**config.mk**
```make
export PLATFORM = asap7
export DESIGN_NAME = coin_acceptor
export DESIGN_NICKNAME = d
export VERILOG_FILES = /design/src/rtl/coin_acceptor.sv
export SDC_FILE = /design/constraint.sdc
export NUM_CORES = 1
export LEC_CHECK = 0
export BUFFER_PORTS_ARGS = -buffer_cell BUFx2_ASAP7_75t_R
export CAP_MARGIN = 10
export CORE_MARGIN = 1
export CORE_UTILIZATION = 51
export CORNER = TC
export CTS_CLUSTER_SIZE = 40
export DETAILED_ROUTE_END_ITERATION = 12
export PLACE_DENSITY = 0.77
export SETUP_SLACK_MARGIN = 10.0
export SLEW_MARGIN = 15
export SYNTH_ARGS = -nofsm -noshare
export SYNTH_HDL_FRONTEND = slang
export SYNTH_SLANG_ARGS = --single-unit
export TNS_END_PERCENT = 10
```
**constraint.sdc**
```tcl
# times in ps, capacitances in fF
create_clock -name clk -period 290 [get_ports clk]
set_clock_uncertainty 10 [all_clocks]
set_input_delay 14.5 -clock clk [delete_from_list [all_inputs] [get_ports clk]]
set_output_delay 14.5 -clock clk [all_outputs]
set_load 2 [all_outputs]
```
**src/rtl/coin_acceptor.sv**
```systemverilog
// Coin sensor front end: 2-flop sync, debounce FSM, single rs1/rs2/coin_rej pulse per coin.
// Optional accepted-value total is enabled by defining COIN_STATS_EN.
module coin_acceptor #(
    parameter int DEB_CYCLES = 4,
    parameter int CNT_W      = 8
) (
    input  logic             clk,
    input  logic             rst,
    input  logic             coin1_raw,
    input  logic             coin2_raw,
    input  logic             accept_en,
    output logic             rs1,
    output logic             rs2,
    output logic             coin_rej,
    output logic [CNT_W-1:0] total_value
);

    typedef enum logic [1:0] {
        IDLE,
        DEBOUNCE,
        ACCEPT,
        RELEASE
    } state_e;

    localparam logic [7:0] DEB_LAST = 8'(DEB_CYCLES - 1);

    logic [1:0] sync1_q;
    logic [1:0] sync2_q;
    logic [1:0] s;

    state_e     state_q;
    logic [1:0] sel_q;
    logic [7:0] deb_cnt_q;
    logic [7:0] rel_cnt_q;
    logic       rs1_q;
    logic       rs2_q;
    logic       rej_q;

    // Bit 0 carries the 1-unit sensor, bit 1 the 2-unit sensor.
    always_ff @(posedge clk or negedge rst) begin
        if (!rst) begin
            sync1_q <= '0;
            sync2_q <= '0;
        end else begin
            sync1_q <= {coin2_raw, coin1_raw};
            sync2_q <= sync1_q;
        end
    end

    assign s = sync2_q;

    // Reset lands in RELEASE so a coin held through reset must clear before it can count.
    always_ff @(posedge clk or negedge rst) begin
        if (!rst) begin
            state_q   <= RELEASE;
            sel_q     <= '0;
            deb_cnt_q <= '0;
            rel_cnt_q <= '0;
            rs1_q     <= 1'b0;
            rs2_q     <= 1'b0;
            rej_q     <= 1'b0;
        end else begin
            rs1_q <= 1'b0;
            rs2_q <= 1'b0;
            rej_q <= 1'b0;
            case (state_q)
                IDLE: begin
                    if (s != 2'b00) begin
                        sel_q     <= s;
                        deb_cnt_q <= 8'd1;
                        state_q   <= DEBOUNCE;
                    end
                end
                DEBOUNCE: begin
                    if (s == 2'b00) begin
                        deb_cnt_q <= '0;
                        state_q   <= IDLE;
                    end else if (s != sel_q) begin
                        sel_q     <= s;
                        deb_cnt_q <= 8'd1;
                    end else if (deb_cnt_q >= DEB_LAST) begin
                        deb_cnt_q <= '0;
                        state_q   <= ACCEPT;
                        if (accept_en && sel_q == 2'b01) begin
                            rs1_q <= 1'b1;
                        end else if (accept_en && sel_q == 2'b10) begin
                            rs2_q <= 1'b1;
                        end else begin
                            rej_q <= 1'b1;
                        end
                    end else begin
                        deb_cnt_q <= deb_cnt_q + 8'd1;
                    end
                end
                ACCEPT: begin
                    rel_cnt_q <= '0;
                    state_q   <= RELEASE;
                end
                RELEASE: begin
                    if (s != 2'b00) begin
                        rel_cnt_q <= '0;
                    end else if (rel_cnt_q >= DEB_LAST) begin
                        rel_cnt_q <= '0;
                        state_q   <= IDLE;
                    end else begin
                        rel_cnt_q <= rel_cnt_q + 8'd1;
                    end
                end
                default: begin
                    state_q <= RELEASE;
                end
            endcase
        end
    end

    assign rs1      = rs1_q;
    assign rs2      = rs2_q;
    assign coin_rej = rej_q;

`ifdef COIN_STATS_EN
    localparam logic [CNT_W-1:0] TOTAL_MAX = '1;

    logic [CNT_W-1:0] total_q;
    logic [CNT_W+1:0] total_d;

    // {rs2,rs1} read as a number is exactly the credited value (2 or 1).
    always_comb begin
        total_d = {2'b00, total_q} + {{CNT_W{1'b0}}, rs2_q, rs1_q};
    end

    always_ff @(posedge clk or negedge rst) begin
        if (!rst) begin
            total_q <= '0;
        end else if (total_d > {2'b00, TOTAL_MAX}) begin
            total_q <= TOTAL_MAX;
        end else begin
            total_q <= total_d[CNT_W-1:0];
        end
    end

    assign total_value = total_q;
`else
    assign total_value = '0;
`endif

    a_onehot_pulse : assert property (@(posedge clk) disable iff (!rst)
        $onehot0({rs1, rs2, coin_rej}));

    a_single_cycle_pulse : assert property (@(posedge clk) disable iff (!rst)
        (rs1 || rs2 || coin_rej) |=> !(rs1 || rs2 || coin_rej));

endmodule

```
### Word-level counts from Yosys, hierarchy flattened

Cells that the tools add are included.

* bits in registers: 27
* input bits: 5
* output and inout port bits: 11

* multiplexer cells: 36
* equal/unequal tests: 13
* reductions and logical operators: 10
* add/sub/neg operators: 2
* $lt $le $gt $ge: 2

Operator list (count)
* 8-bit 2-to-1 mux: 6
* 8-bit case mux with 2 select lines: 2
* 2-bit 2-to-1 mux: 9
* 1-bit 2-to-1 mux: 17
* 8-bit by 1-bit adder with 8-bit output, second input constant: 2
* 8-bit by 2-bit >= comparator with 1-bit output, second input constant: 2
* 2-bit inequality test, second input constant: 5
* 2-bit case mux with 4 select lines: 1
* 2-bit equality test, second input constant: 3
* 3-bit inequality test, second input constant: 2
* 2-bit nonzero test: 3
* 5-bit AND reduction: 1
* 2-bit by 1-bit equality test with 1-bit output, second input constant: 2
* 2-bit logical NOT: 2
* 2-bit case mux with 2 select lines: 1
* 4-bit AND reduction: 1
* 1-bit logical AND: 2
* 2-bit inequality test: 1
* 2-bit AND reduction: 1

### Depth between registers and ports, before layout

Gate-level depths: netlist (run 1).

* depth after elaboration: 8
* depth in mapped cells: 4
* depth with buffers taken out: 4

### Worst setup path after synthesis (run 1)

No wires, ideal clock.

* path type: register to register
* from: reg sync2_q[1], in the netlist s[1]
* to: reg rs1_q, in the netlist rs1
* slack: 49.0 ps
* data required time: 258.0 ps
* period minus slack after synthesis: 241.0 ps
* cell stages (with the launch flop): 5
* arrival: 209.0 ps
* path through: DFFASRHQNx1 > XOR2x2 > OR4x1 > NOR2x1 > AND4x2

* cells in the longest elaborated chain, start to end: 4
* elaborated cells on any way between the ends: 5
* those cells by class: eq/ne: 1; mux: 3; reduce/logical: 1

Ends and longest elaborated chain
* from (decl): line 28 `logic [1:0] sync2_q;`
* from (signal assigned): line 46 `sync2_q <= sync1_q;`
* 2-bit inequality test: line 78 `end else if (s != sel_q) begin`
* 1-bit 2-to-1 mux: line 78
* 1-bit 2-to-1 mux (*): line 75 `if (s == 2'b00) begin`
* 1-bit 2-to-1 mux (*): line 66 `case (state_q)`
* to (signal assigned): line 59 `rs1_q <= 1'b0;`
* to (signal assigned): line 63 `rs1_q <= 1'b0;`
* to (signal assigned): line 85 `rs1_q <= 1'b1;`
* to (decl): line 35 `logic rs1_q;`

Every way passes the cells marked *; elsewhere a longest branch is shown, timed or not.
A chain may end at the register's enable or synchronous reset.

### Worst setup path in the final report (run 1)

* from: reg sync2_q[1], in the netlist s[1]
* to: reg rs2_q, in the netlist rs2

* cells in the longest elaborated chain, start to end: 4
* elaborated cells on any way between the ends: 5
* those cells by class: eq/ne: 1; mux: 3; reduce/logical: 1

Ends and longest elaborated chain
* 2-bit inequality test: line 78
* 1-bit 2-to-1 mux: line 78
* 1-bit 2-to-1 mux (*): line 75
* 1-bit 2-to-1 mux (*): line 66
* to (signal assigned): line 60 `rs2_q <= 1'b0;`
* to (signal assigned): line 64 `rs2_q <= 1'b0;`
* to (signal assigned): line 87 `rs2_q <= 1'b1;`
* to (decl): line 36 `logic rs2_q;`

Marked as above.

==> results.sh, run 1 <==
export IMPL_status="finished, final reports clean"
export IMPL_vias_per_cell=4.89
export IMPL_combPwrFrac=0.396
export IMPL_numPortBuffers=7
export IMPL_setup_tns_ps=0
export IMPL_startpoint_type="register"
export IMPL_p_leak_nw=8.03
export IMPL_ys_types=23
export IMPL_drive_gt1_frac=0.327
export IMPL_final_nets=116
export IMPL_grt_max_degree=16
export IMPL_register_area_sq_um=5.69
export IMPL_ys_flop_type="DFFASRHQNx1"
export IMPL_worstPathRequired_ps=308
export IMPL_switching_share=0.353
export IMPL_routabilityCongestion=0.481
export IMPL_cts_buffers=3
export IMPL_holdPathStages=4
export IMPL_synth_cells=73
export IMPL_cts_tree="done"
export IMPL_clk_path_buf_depth=2
export IMPL_slew_headroom=0.790
export IMPL_ys_warn_count=1
export IMPL_grt_pass1_vias=708
export IMPL_drtIter0Drc=19
export IMPL_synth_commonest_cells="DFFASRHQNx1, INVx1, AO21x1, BUFx2, OR3x1"
export IMPL_die_h_microns=6.52
export IMPL_die_w_microns=6.52
export IMPL_ios=16
export IMPL_antenna_left=0
export IMPL_netlist_area_sq_um=10.4
export IMPL_power_clock_fraction=0.163
export IMPL_clock_sinks=15
export IMPL_core_area_sq_um=19.4
export IMPL_track_usage=0.0486
export IMPL_yosys_area_top_type="DFFASRHQNx1"
export IMPL_synth_most_common_cell="DFFASRHQNx1"
export IMPL_p_sw_mw=0.0702
export IMPL_multi_input_area_sq_um=3.40
export IMPL_fin_hold_ws_ps=4.12
export IMPL_path_max_fanout=5
export IMPL_layout_min_cycle_time_ps=251
export IMPL_drv_cap=0
export IMPL_num_antenna_cells=0
export IMPL_setup_violations=0
export IMPL_htreeDepth=1
export IMPL_initial_utilization=0.538
export IMPL_clkSlewWorstSetupHoldPaths_ps=26
export IMPL_synthTopCellsByArea="DFFASRHQNx1, AO21x1, INVx1"
export IMPL_dieArea_sq_um=42.5
export IMPL_synth_top_area_share=0.545
export IMPL_drtPass1Iterations=2
export IMPL_synthArstFlopShare=1.00
export IMPL_power_mw=0.199
export IMPL_fin_ws_ps=38.8
export IMPL_hpwl_microns=117
export IMPL_p_per_area_nw_per_um2=14800
export IMPL_area_growth_syn_to_layout_pct=29.2
export IMPL_crit_arrival_ps=269
export IMPL_period_share=0.866
export IMPL_internal_power_mw=0.129
export IMPL_synth_area_per_cell_sq_um=0.143
export IMPL_grt_overflow_total=0
export IMPL_critPathKind="register to register"
export IMPL_vdd_drop_max_uv=4380
export IMPL_cp_end_kind="register"
export IMPL_clk_latency_ps=42
export IMPL_nFillCells=115
export IMPL_tightest_slew_ps=67.3
export IMPL_grt_first_pass_wirelength_microns=261
export IMPL_place_ws_ps=41.0
export IMPL_cts_resized=0
export IMPL_drc_errors=0
export IMPL_hold_viol=0
export IMPL_row_count=16
export IMPL_wl_per_cell_microns=1.09
export IMPL_rsz0062_at_grt="false"
export IMPL_max_freq_mhz=3980
export IMPL_ff2ff_path_depth=4
export IMPL_vias=695
export IMPL_drv_slew=0
export IMPL_ys_seq_elements=15
export IMPL_seqPwrFrac=0.441
export IMPL_ys_seq_area_frac=0.545
export IMPL_hold_path_class="input pin to register"
export IMPL_ctsRootBufferMaster="BUFx2"
export IMPL_wl_microns=155
[sequential cells by signal (all words and copies together), names as in the netlist]
| signal | flops |
|---|---|
| coin_rej | 1 |
| deb_cnt_q | 2 |
| rel_cnt_q | 2 |
| rs1 | 1 |
| rs2 | 1 |
| s | 2 |
| sel_q | 2 |
| state_q | 2 |
| sync1_q | 2 |
[per-layer routing]
layer  wire length, microns  track usage
M5                        8       0.0307
M6                        0            0
M7                        0            0
M3                       78        0.100
M2                       51       0.0871
M4                       17       0.0210
[logic make-up (layout without fill, tap and decap cells)]
logic type	count (synthesis)	in the layout	share of synthesized area
simple gates	15	15	0.133
flops	15	15	0.545
buf+inv	23	39	0.120
compound gates	15	15	0.147
other cells	2	23	0.00839
xor+xnor	3	3	0.0462
[power by group through the flow]
stage                     Sequential, mW  Clock, mW  Combinational (mW)
after floorplan                   0.0889          0              0.0622
after global placement            0.0886          0              0.0751
after detailed placement          0.0893          0              0.0757
after CTS                         0.0877     0.0328              0.0787
after global routing              0.0889     0.0344              0.0830
final                             0.0877     0.0324              0.0787
[critical path: stages (launching register included)]
cell,delay [ps]
DFFASRHQNx1,81
XOR2x2,35
OR4x1,48
NOR2x1,24
AND4x2,37
[final cells by class]
cell class / instances / share of cell area
tie cells: 23 / 0.0747
well taps: 32 / 0.0693
clock buffers: 4 / 0.0216
flip-flops and latches: 15 / 0.422
inverters: 15 / 0.0498
repair buffers: 20 / 0.110
multi-input cells: 33 / 0.252
[cell usage in the layout (no fill, tap or decap)]
master / n
TIEHIx1: 15
AND4x2: 2
OR2x2: 1
NOR2x1: 2
AO22x1: 1
AND3x1: 3
XNOR2x2: 1
OA21x2: 2
OR3x1: 4
AO22x2: 1
INVx1: 14
BUFx2: 22
AO21x1: 8
BUFx3: 2
AND2x2: 1
AO32x1: 1
XOR2x2: 2
OAI21x1: 1
DFFASRHQNx1: 15
TIELOx1: 8
NAND2x1: 1
INVx2: 1
OA211x2: 1
OR4x1: 1
[per-stage QoR]
stage | util | instances | instance area, sq um
6_report | 0.696 | 142 | 13.5
3_5_place_dp | 0.639 | 127 | 12.4
4_1_cts | 0.696 | 142 | 13.5
3_3_place_gp | 0.639 | 127 | 12.4
5_1_grt | 0.696 | 142 | 13.5
2_1_floorplan | - | 94 | 11.3
[worst paths after layout]
kind	startpoint	end	slack [ps]
max in group asynchronous	rst	state_q[1]$_DFFE_PN1P_	218
hold / removal	accept_en	coin_rej$_DFF_PN0_	4
setup / recovery	s[1]$_DFF_PN0_	rs2$_DFF_PN0_	39
hold reg to reg	sync1_q[0]$_DFF_PN0_	s[0]$_DFF_PN0_	37
setup reg to reg	s[1]$_DFF_PN0_	rs2$_DFF_PN0_	39
min in group asynchronous	rst	deb_cnt_q[0]$_DFFE_PN0P_	10
[what timing repair did]
item | CTS | global route
endpoints found under the hold margin | 20 | 0
setup buffers | 0 | 0
hold buffers | 11 | 0
Note: power is estimated with default switching activity, not from simulation.
==> inputs of run 2 (changes only) <==
--- a/config.mk
+++ b/config.mk
@@ -10,8 +10,10 @@
 export CORE_MARGIN = 1
 export CORE_UTILIZATION = 51
 export CORNER = TC
+export CTS_CLUSTER_DIAMETER = 8
 export CTS_CLUSTER_SIZE = 40
 export DETAILED_ROUTE_END_ITERATION = 12
+export MAX_ROUTING_LAYER = M5
 export PLACE_DENSITY = 0.77
 export SETUP_SLACK_MARGIN = 10.0
 export SLEW_MARGIN = 15
==> run 2 against run 1 <==
- clock-buffer cell count stayed put
- sequential share of layout area stayed put
- worst setup slack better by 1.8 ps
- sequential cell count stayed put
- global-route usage is 1.7 points higher
- worst hold slack worse by 0.31 ps
- highest routed layer unchanged
- first-iteration DRC count is 16% lower
- cell area stayed put
- total power is 0.24% lower
- via count is 3.5% higher
==> results.sh, run 2 (synthesis gave the netlist of run 1 again) <==
export IMPL_hp_start="accept_en"
export IMPL_placed_cells=127
export IMPL_setup_violations=0
export IMPL_ctsRootBufferMaster="BUFx2"
export IMPL_cp_end_kind="register"
export IMPL_timing_rr_start="s[1]$_DFF_PN0_"
export IMPL_path_max_fanout=5
export IMPL_clock_sinks=15
export IMPL_hpwl_microns=117
export IMPL_path_cells="XOR2x2 -> OR4x1 -> NOR2x1 -> AND4x2"
export IMPL_drive_gt1_frac=0.327
export IMPL_routabilityCongestion=0.505
export IMPL_cts_setup_buffers=0
export IMPL_die_h_microns=6.52
export IMPL_area_growth_syn_to_layout_pct=29.2
export IMPL_track_usage=0.0655
export IMPL_place_ws_ps=41.4
export IMPL_crit_slowest_cell="DFFASRHQNx1"
export IMPL_max_freq_mhz=4010
export IMPL_worstPathRequired_ps=308
export IMPL_antenna_left=0
export IMPL_hold_path_class="input pin to register"
export IMPL_stdcell_count=142
export IMPL_die_w_microns=6.52
export IMPL_period_share=0.860
export IMPL_vdd_drop_max_uv=4370
export IMPL_clk_latency_ps=42
export IMPL_cts_tree="done"
export IMPL_initial_utilization=0.538
export IMPL_layout_commonest_cell="BUFx2"
export IMPL_clkSlewWorstSetupHoldPaths_ps=25
export IMPL_ios=16
export IMPL_wl_microns=154
export IMPL_vias_per_cell=5.06
export IMPL_critPathKind="register to register"
export IMPL_drv_cap=0
export IMPL_hold_viol=0
export IMPL_power_mw=0.198
export IMPL_dieArea_sq_um=42.5
export IMPL_drtPass1Iterations=2
export IMPL_crit_start="s[1]$_DFF_PN0_"
export IMPL_vias=719
export IMPL_grt_pass1_vias=707
export IMPL_drc_errors=0
export IMPL_tightest_slew_ps=66.5
export IMPL_grt_overflow_total=0
export IMPL_routed_wl_m4_microns=17
export IMPL_layout_min_cycle_time_ps=249
export IMPL_startpoint_type="register"
export IMPL_crit_arrival_ps=267
export IMPL_grt_max_degree=16
export IMPL_clk_path_buf_depth=2
export IMPL_wl_m2_microns=52
export IMPL_numPortBuffers=7
export IMPL_dr_wl_m3_microns=75
export IMPL_final_cell_mix="BUFx2, DFFASRHQNx1, TIEHIx1"
export IMPL_cts_hold_buf=11
export IMPL_p_per_area_nw_per_um2=14700
export IMPL_final_nets=116
export IMPL_row_count=16
export IMPL_cts_resized=0
export IMPL_num_antenna_cells=0
export IMPL_cts_buffers=3
export IMPL_fin_ws_ps=40.6
export IMPL_fin_hold_ws_ps=3.82
export IMPL_setup_tns_ps=0
export IMPL_status="finished, final reports clean"
export IMPL_slew_headroom=0.792
export IMPL_rsz0062_at_grt="false"
export IMPL_slowest_delay_ps=80
export IMPL_core_area_sq_um=19.4
export IMPL_wl_per_cell_microns=1.08
export IMPL_drv_slew=0
export IMPL_grt_first_pass_wirelength_microns=270
export IMPL_htreeDepth=1
export IMPL_p_leak_nw=8.03
export IMPL_drtIter0Drc=16
run 2: critical path: cells and delay by family (launching register included):
family,cells,cell delay [ps]
xor+xnor,1,35
simple gates,3,109
flops,1,80
run 2: per-stage QoR:
step / util / instance area [sq um]
2_1_floorplan: - / 11.3
3_3_place_gp: 0.639 / 12.4
5_1_grt: 0.696 / 13.5
4_1_cts: 0.696 / 13.5
6_report: 0.696 / 13.5
3_5_place_dp: 0.639 / 12.4
run 2: report_power, final:
group	internal [mW]	leakage (nW)	switching (mW)
Sequential	0.0707	2.51	0.0166
Clock	0.0140	0.273	0.0184
Combinational	0.0438	5.24	0.0348
Total	0.129	8.03	0.0697
run 2: path summary, 6_finish.rpt:
check / end / slack (ps) / depth (start not counted)
worst min-delay path: coin_rej$_DFF_PN0_ / 4 / 4
worst min register to register: s[0]$_DFF_PN0_ / 37 / 1
worst max register to register: rs2$_DFF_PN0_ / 41 / 4
worst max-delay path: rs2$_DFF_PN0_ / 41 / 4
min in group asynchronous: deb_cnt_q[0]$_DFFE_PN0P_ / 8 / 4
max in group asynchronous: state_q[0]$_DFFE_PN1P_ / 219 / 4
run 2: per-layer routing:
layer	part of all wire	track usage	vias to the layer above
M6	0	-	0
M5	0.065	0.0318	0
M7	0	-	-
M3	0.49	0.101	44
M4	0.11	0.0180	14
M2	0.34	0.0962	384
M1	-	-	277
run 2: final cells by class:
class / instances / area (sq um)
clock buffers: 4 / 0.292
fillers: 115 / 5.89
inverters: 15 / 0.671
multi-input cells: 33 / 3.40
flip-flops and latches: 15 / 5.69
well taps: 32 / 0.933
tie cells: 23 / 1.01
repair buffers: 20 / 1.49
==> inputs of run 3 (changes only) <==
--- a/config.mk
+++ b/config.mk
@@ -8,13 +8,14 @@
 export BUFFER_PORTS_ARGS = -buffer_cell BUFx2_ASAP7_75t_R
 export CAP_MARGIN = 10
 export CORE_MARGIN = 1
-export CORE_UTILIZATION = 51
+export CORE_UTILIZATION = 30
 export CORNER = TC
 export CTS_CLUSTER_DIAMETER = 8
 export CTS_CLUSTER_SIZE = 40
 export DETAILED_ROUTE_END_ITERATION = 12
 export MAX_ROUTING_LAYER = M5
-export PLACE_DENSITY = 0.77
+export PLACE_DENSITY = 0.51
+export RECOVER_POWER = 25
 export SETUP_SLACK_MARGIN = 10.0
 export SLEW_MARGIN = 15
 export SYNTH_ARGS = -nofsm -noshare
==> run 3 against run 2 <==
- cell area is 2.2% higher
- sequential share of layout area is 0.89 points lower
- worst setup slack worse by 2.3 ps
- die area is 47% higher
- routed wire length is 4.5% higher
- sequential cell count stayed put
- largest power group unchanged
- highest routed layer unchanged
==> results.sh, run 3 (synthesis gave the netlist of run 1 again) <==
export IMPL_clock_sinks=15
export IMPL_grt_max_degree=16
export IMPL_cts_setup_buffers=0
export IMPL_slowest_delay_ps=80
export IMPL_numPortBuffers=7
export IMPL_grt_first_pass_wirelength_microns=266
export IMPL_max_freq_mhz=3970
export IMPL_area_growth_syn_to_layout_pct=32.0
export IMPL_critPathKind="register to register"
export IMPL_clkSlewWorstSetupHoldPaths_ps=27
export IMPL_antenna_left=0
export IMPL_grt_pass1_vias=659
export IMPL_startpoint_type="register"
export IMPL_cts_buffers=3
export IMPL_path_max_fanout=5
export IMPL_final_nets=116
export IMPL_path_cells="XOR2x2 -> OR4x1 -> NOR2x1 -> AND4x2"
export IMPL_htreeDepth=1
export IMPL_p_leak_nw=8.03
export IMPL_nFillCells=180
export IMPL_crit_arrival_ps=268
export IMPL_die_w_microns=7.89
export IMPL_ctsRootBufferMaster="BUFx2"
export IMPL_drtPass1Iterations=2
export IMPL_hpwl_microns=119
export IMPL_vdd_drop_max_uv=5670
export IMPL_drive_gt1_frac=0.327
export IMPL_initial_utilization=0.315
export IMPL_rsz0062_at_grt="false"
export IMPL_hold_viol=0
export IMPL_cp_end_kind="register"
export IMPL_layout_commonest_cell="BUFx2"
export IMPL_final_cell_area_sq_um=13.8
export IMPL_drv_slew=0
export IMPL_core_area_sq_um=33.1
export IMPL_drc_errors=0
export IMPL_grt_busiest_layer="M3"
export IMPL_p_per_area_nw_per_um2=14400
export IMPL_setup_tns_ps=0
export IMPL_ios=16
export IMPL_num_antenna_cells=0
export IMPL_dpl_cell_area_sq_um=12.7
export IMPL_dieArea_sq_um=62.3
export IMPL_track_usage=0.0463
export IMPL_wl_microns=161
export IMPL_routabilityCongestion=0.483
export IMPL_final_cell_mix="BUFx2, DFFASRHQNx1, TIEHIx1"
export IMPL_hold_path_class="input pin to register"
export IMPL_layout_min_cycle_time_ps=252
export IMPL_vias=673
export IMPL_clk_latency_ps=43
export IMPL_wl_per_cell_microns=1.06
export IMPL_grtUsagem3=0.0702
export IMPL_use_m4=0.0153
export IMPL_cts_tree="done"
export IMPL_grtUsagem2=0.0647
export IMPL_tightest_slew_ps=69.6
export IMPL_clk_path_buf_depth=2
export IMPL_drtIter0Drc=1
export IMPL_crit_slowest_cell="DFFASRHQNx1"
export IMPL_period_share=0.868
export IMPL_status="finished, final reports clean"
export IMPL_row_count=21
export IMPL_worstPathRequired_ps=306
export IMPL_setup_violations=0
export IMPL_drv_cap=0
export IMPL_die_h_microns=7.89
export IMPL_grt_overflow_total=0
export IMPL_slew_headroom=0.783
export IMPL_fin_hold_ws_ps=3.36
export IMPL_vias_per_cell=4.43
-- run 3: cell counts in the layout (fill, tap and decap cells not counted) --
Identical to the previous run, type by type.
-- run 3: power by group --
group          switching, mW  internal (mW)  total, mW  leakage (nW)
logic                 0.0342         0.0438     0.0780          5.24
registers             0.0168         0.0707     0.0875          2.51
clock network         0.0190         0.0140     0.0330         0.273
total                 0.0700          0.129      0.199          8.03
-- run 3: timing repair --
item                                   in CTS  in global routing
endpoints found under the hold margin      20                  0
hold buffers                               11                  0
resized for setup                           0                  0
-- run 3: worst max-delay path: cells and delay by family, from the launching register on --
| family | cells | cell delay [ps] |
|---|---|---|
| xor gates and xnor gates | 1 | 35 |
| and+or+nand+nor | 3 | 109 |
| DFF | 1 | 80 |
-- run 3: layout make-up --
cell class                 instances  area, sq um  share of cell area
multi-input combinational         33         3.40               0.247
tap                               42         1.22              0.0890
timing repair buffer              20         1.49               0.108
tie                               23         1.01              0.0731
clock buffer                       4        0.292              0.0212
inverter                          15        0.671              0.0487
sequential                        15         5.69               0.413
-- run 3: final timing paths --
check | start | cells past startpoint | slack, ps | to
worst max-delay path | s[1]$_DFF_PN0_ | 4 | 38 | rs2$_DFF_PN0_
worst min-delay path | accept_en | 4 | 3 | coin_rej$_DFF_PN0_
worst max register to register | s[1]$_DFF_PN0_ | 4 | 38 | rs2$_DFF_PN0_
worst min register to register | sync1_q[1]$_DFF_PN0_ | 1 | 33 | s[1]$_DFF_PN0_
max in group asynchronous | rst | 4 | 219 | state_q[1]$_DFFE_PN1P_
min in group asynchronous | rst | 4 | 8 | deb_cnt_q[1]$_DFFE_PN0P_
-- run 3: layer usage --
layer / share of wire / up-vias / wire, microns
M1: - / 277 / -
M2: 0.35 / 357 / 57
M3: 0.48 / 27 / 78
M4: 0.093 / 12 / 15
M5: 0.056 / 0 / 9
M6: 0 / 0 / 0
M7: 0 / - / 0
-- run 3: through the flow --
step	power (mW)	instances	util	worst slack, ps
floorplan	0.151	94	-	49.0
global placement	0.165	137	0.383	42.1
detailed placement	0.165	137	0.383	40.4
CTS	0.200	152	0.416	37.8
global route	0.206	152	0.416	32.3
finish	0.199	152	0.416	38.2
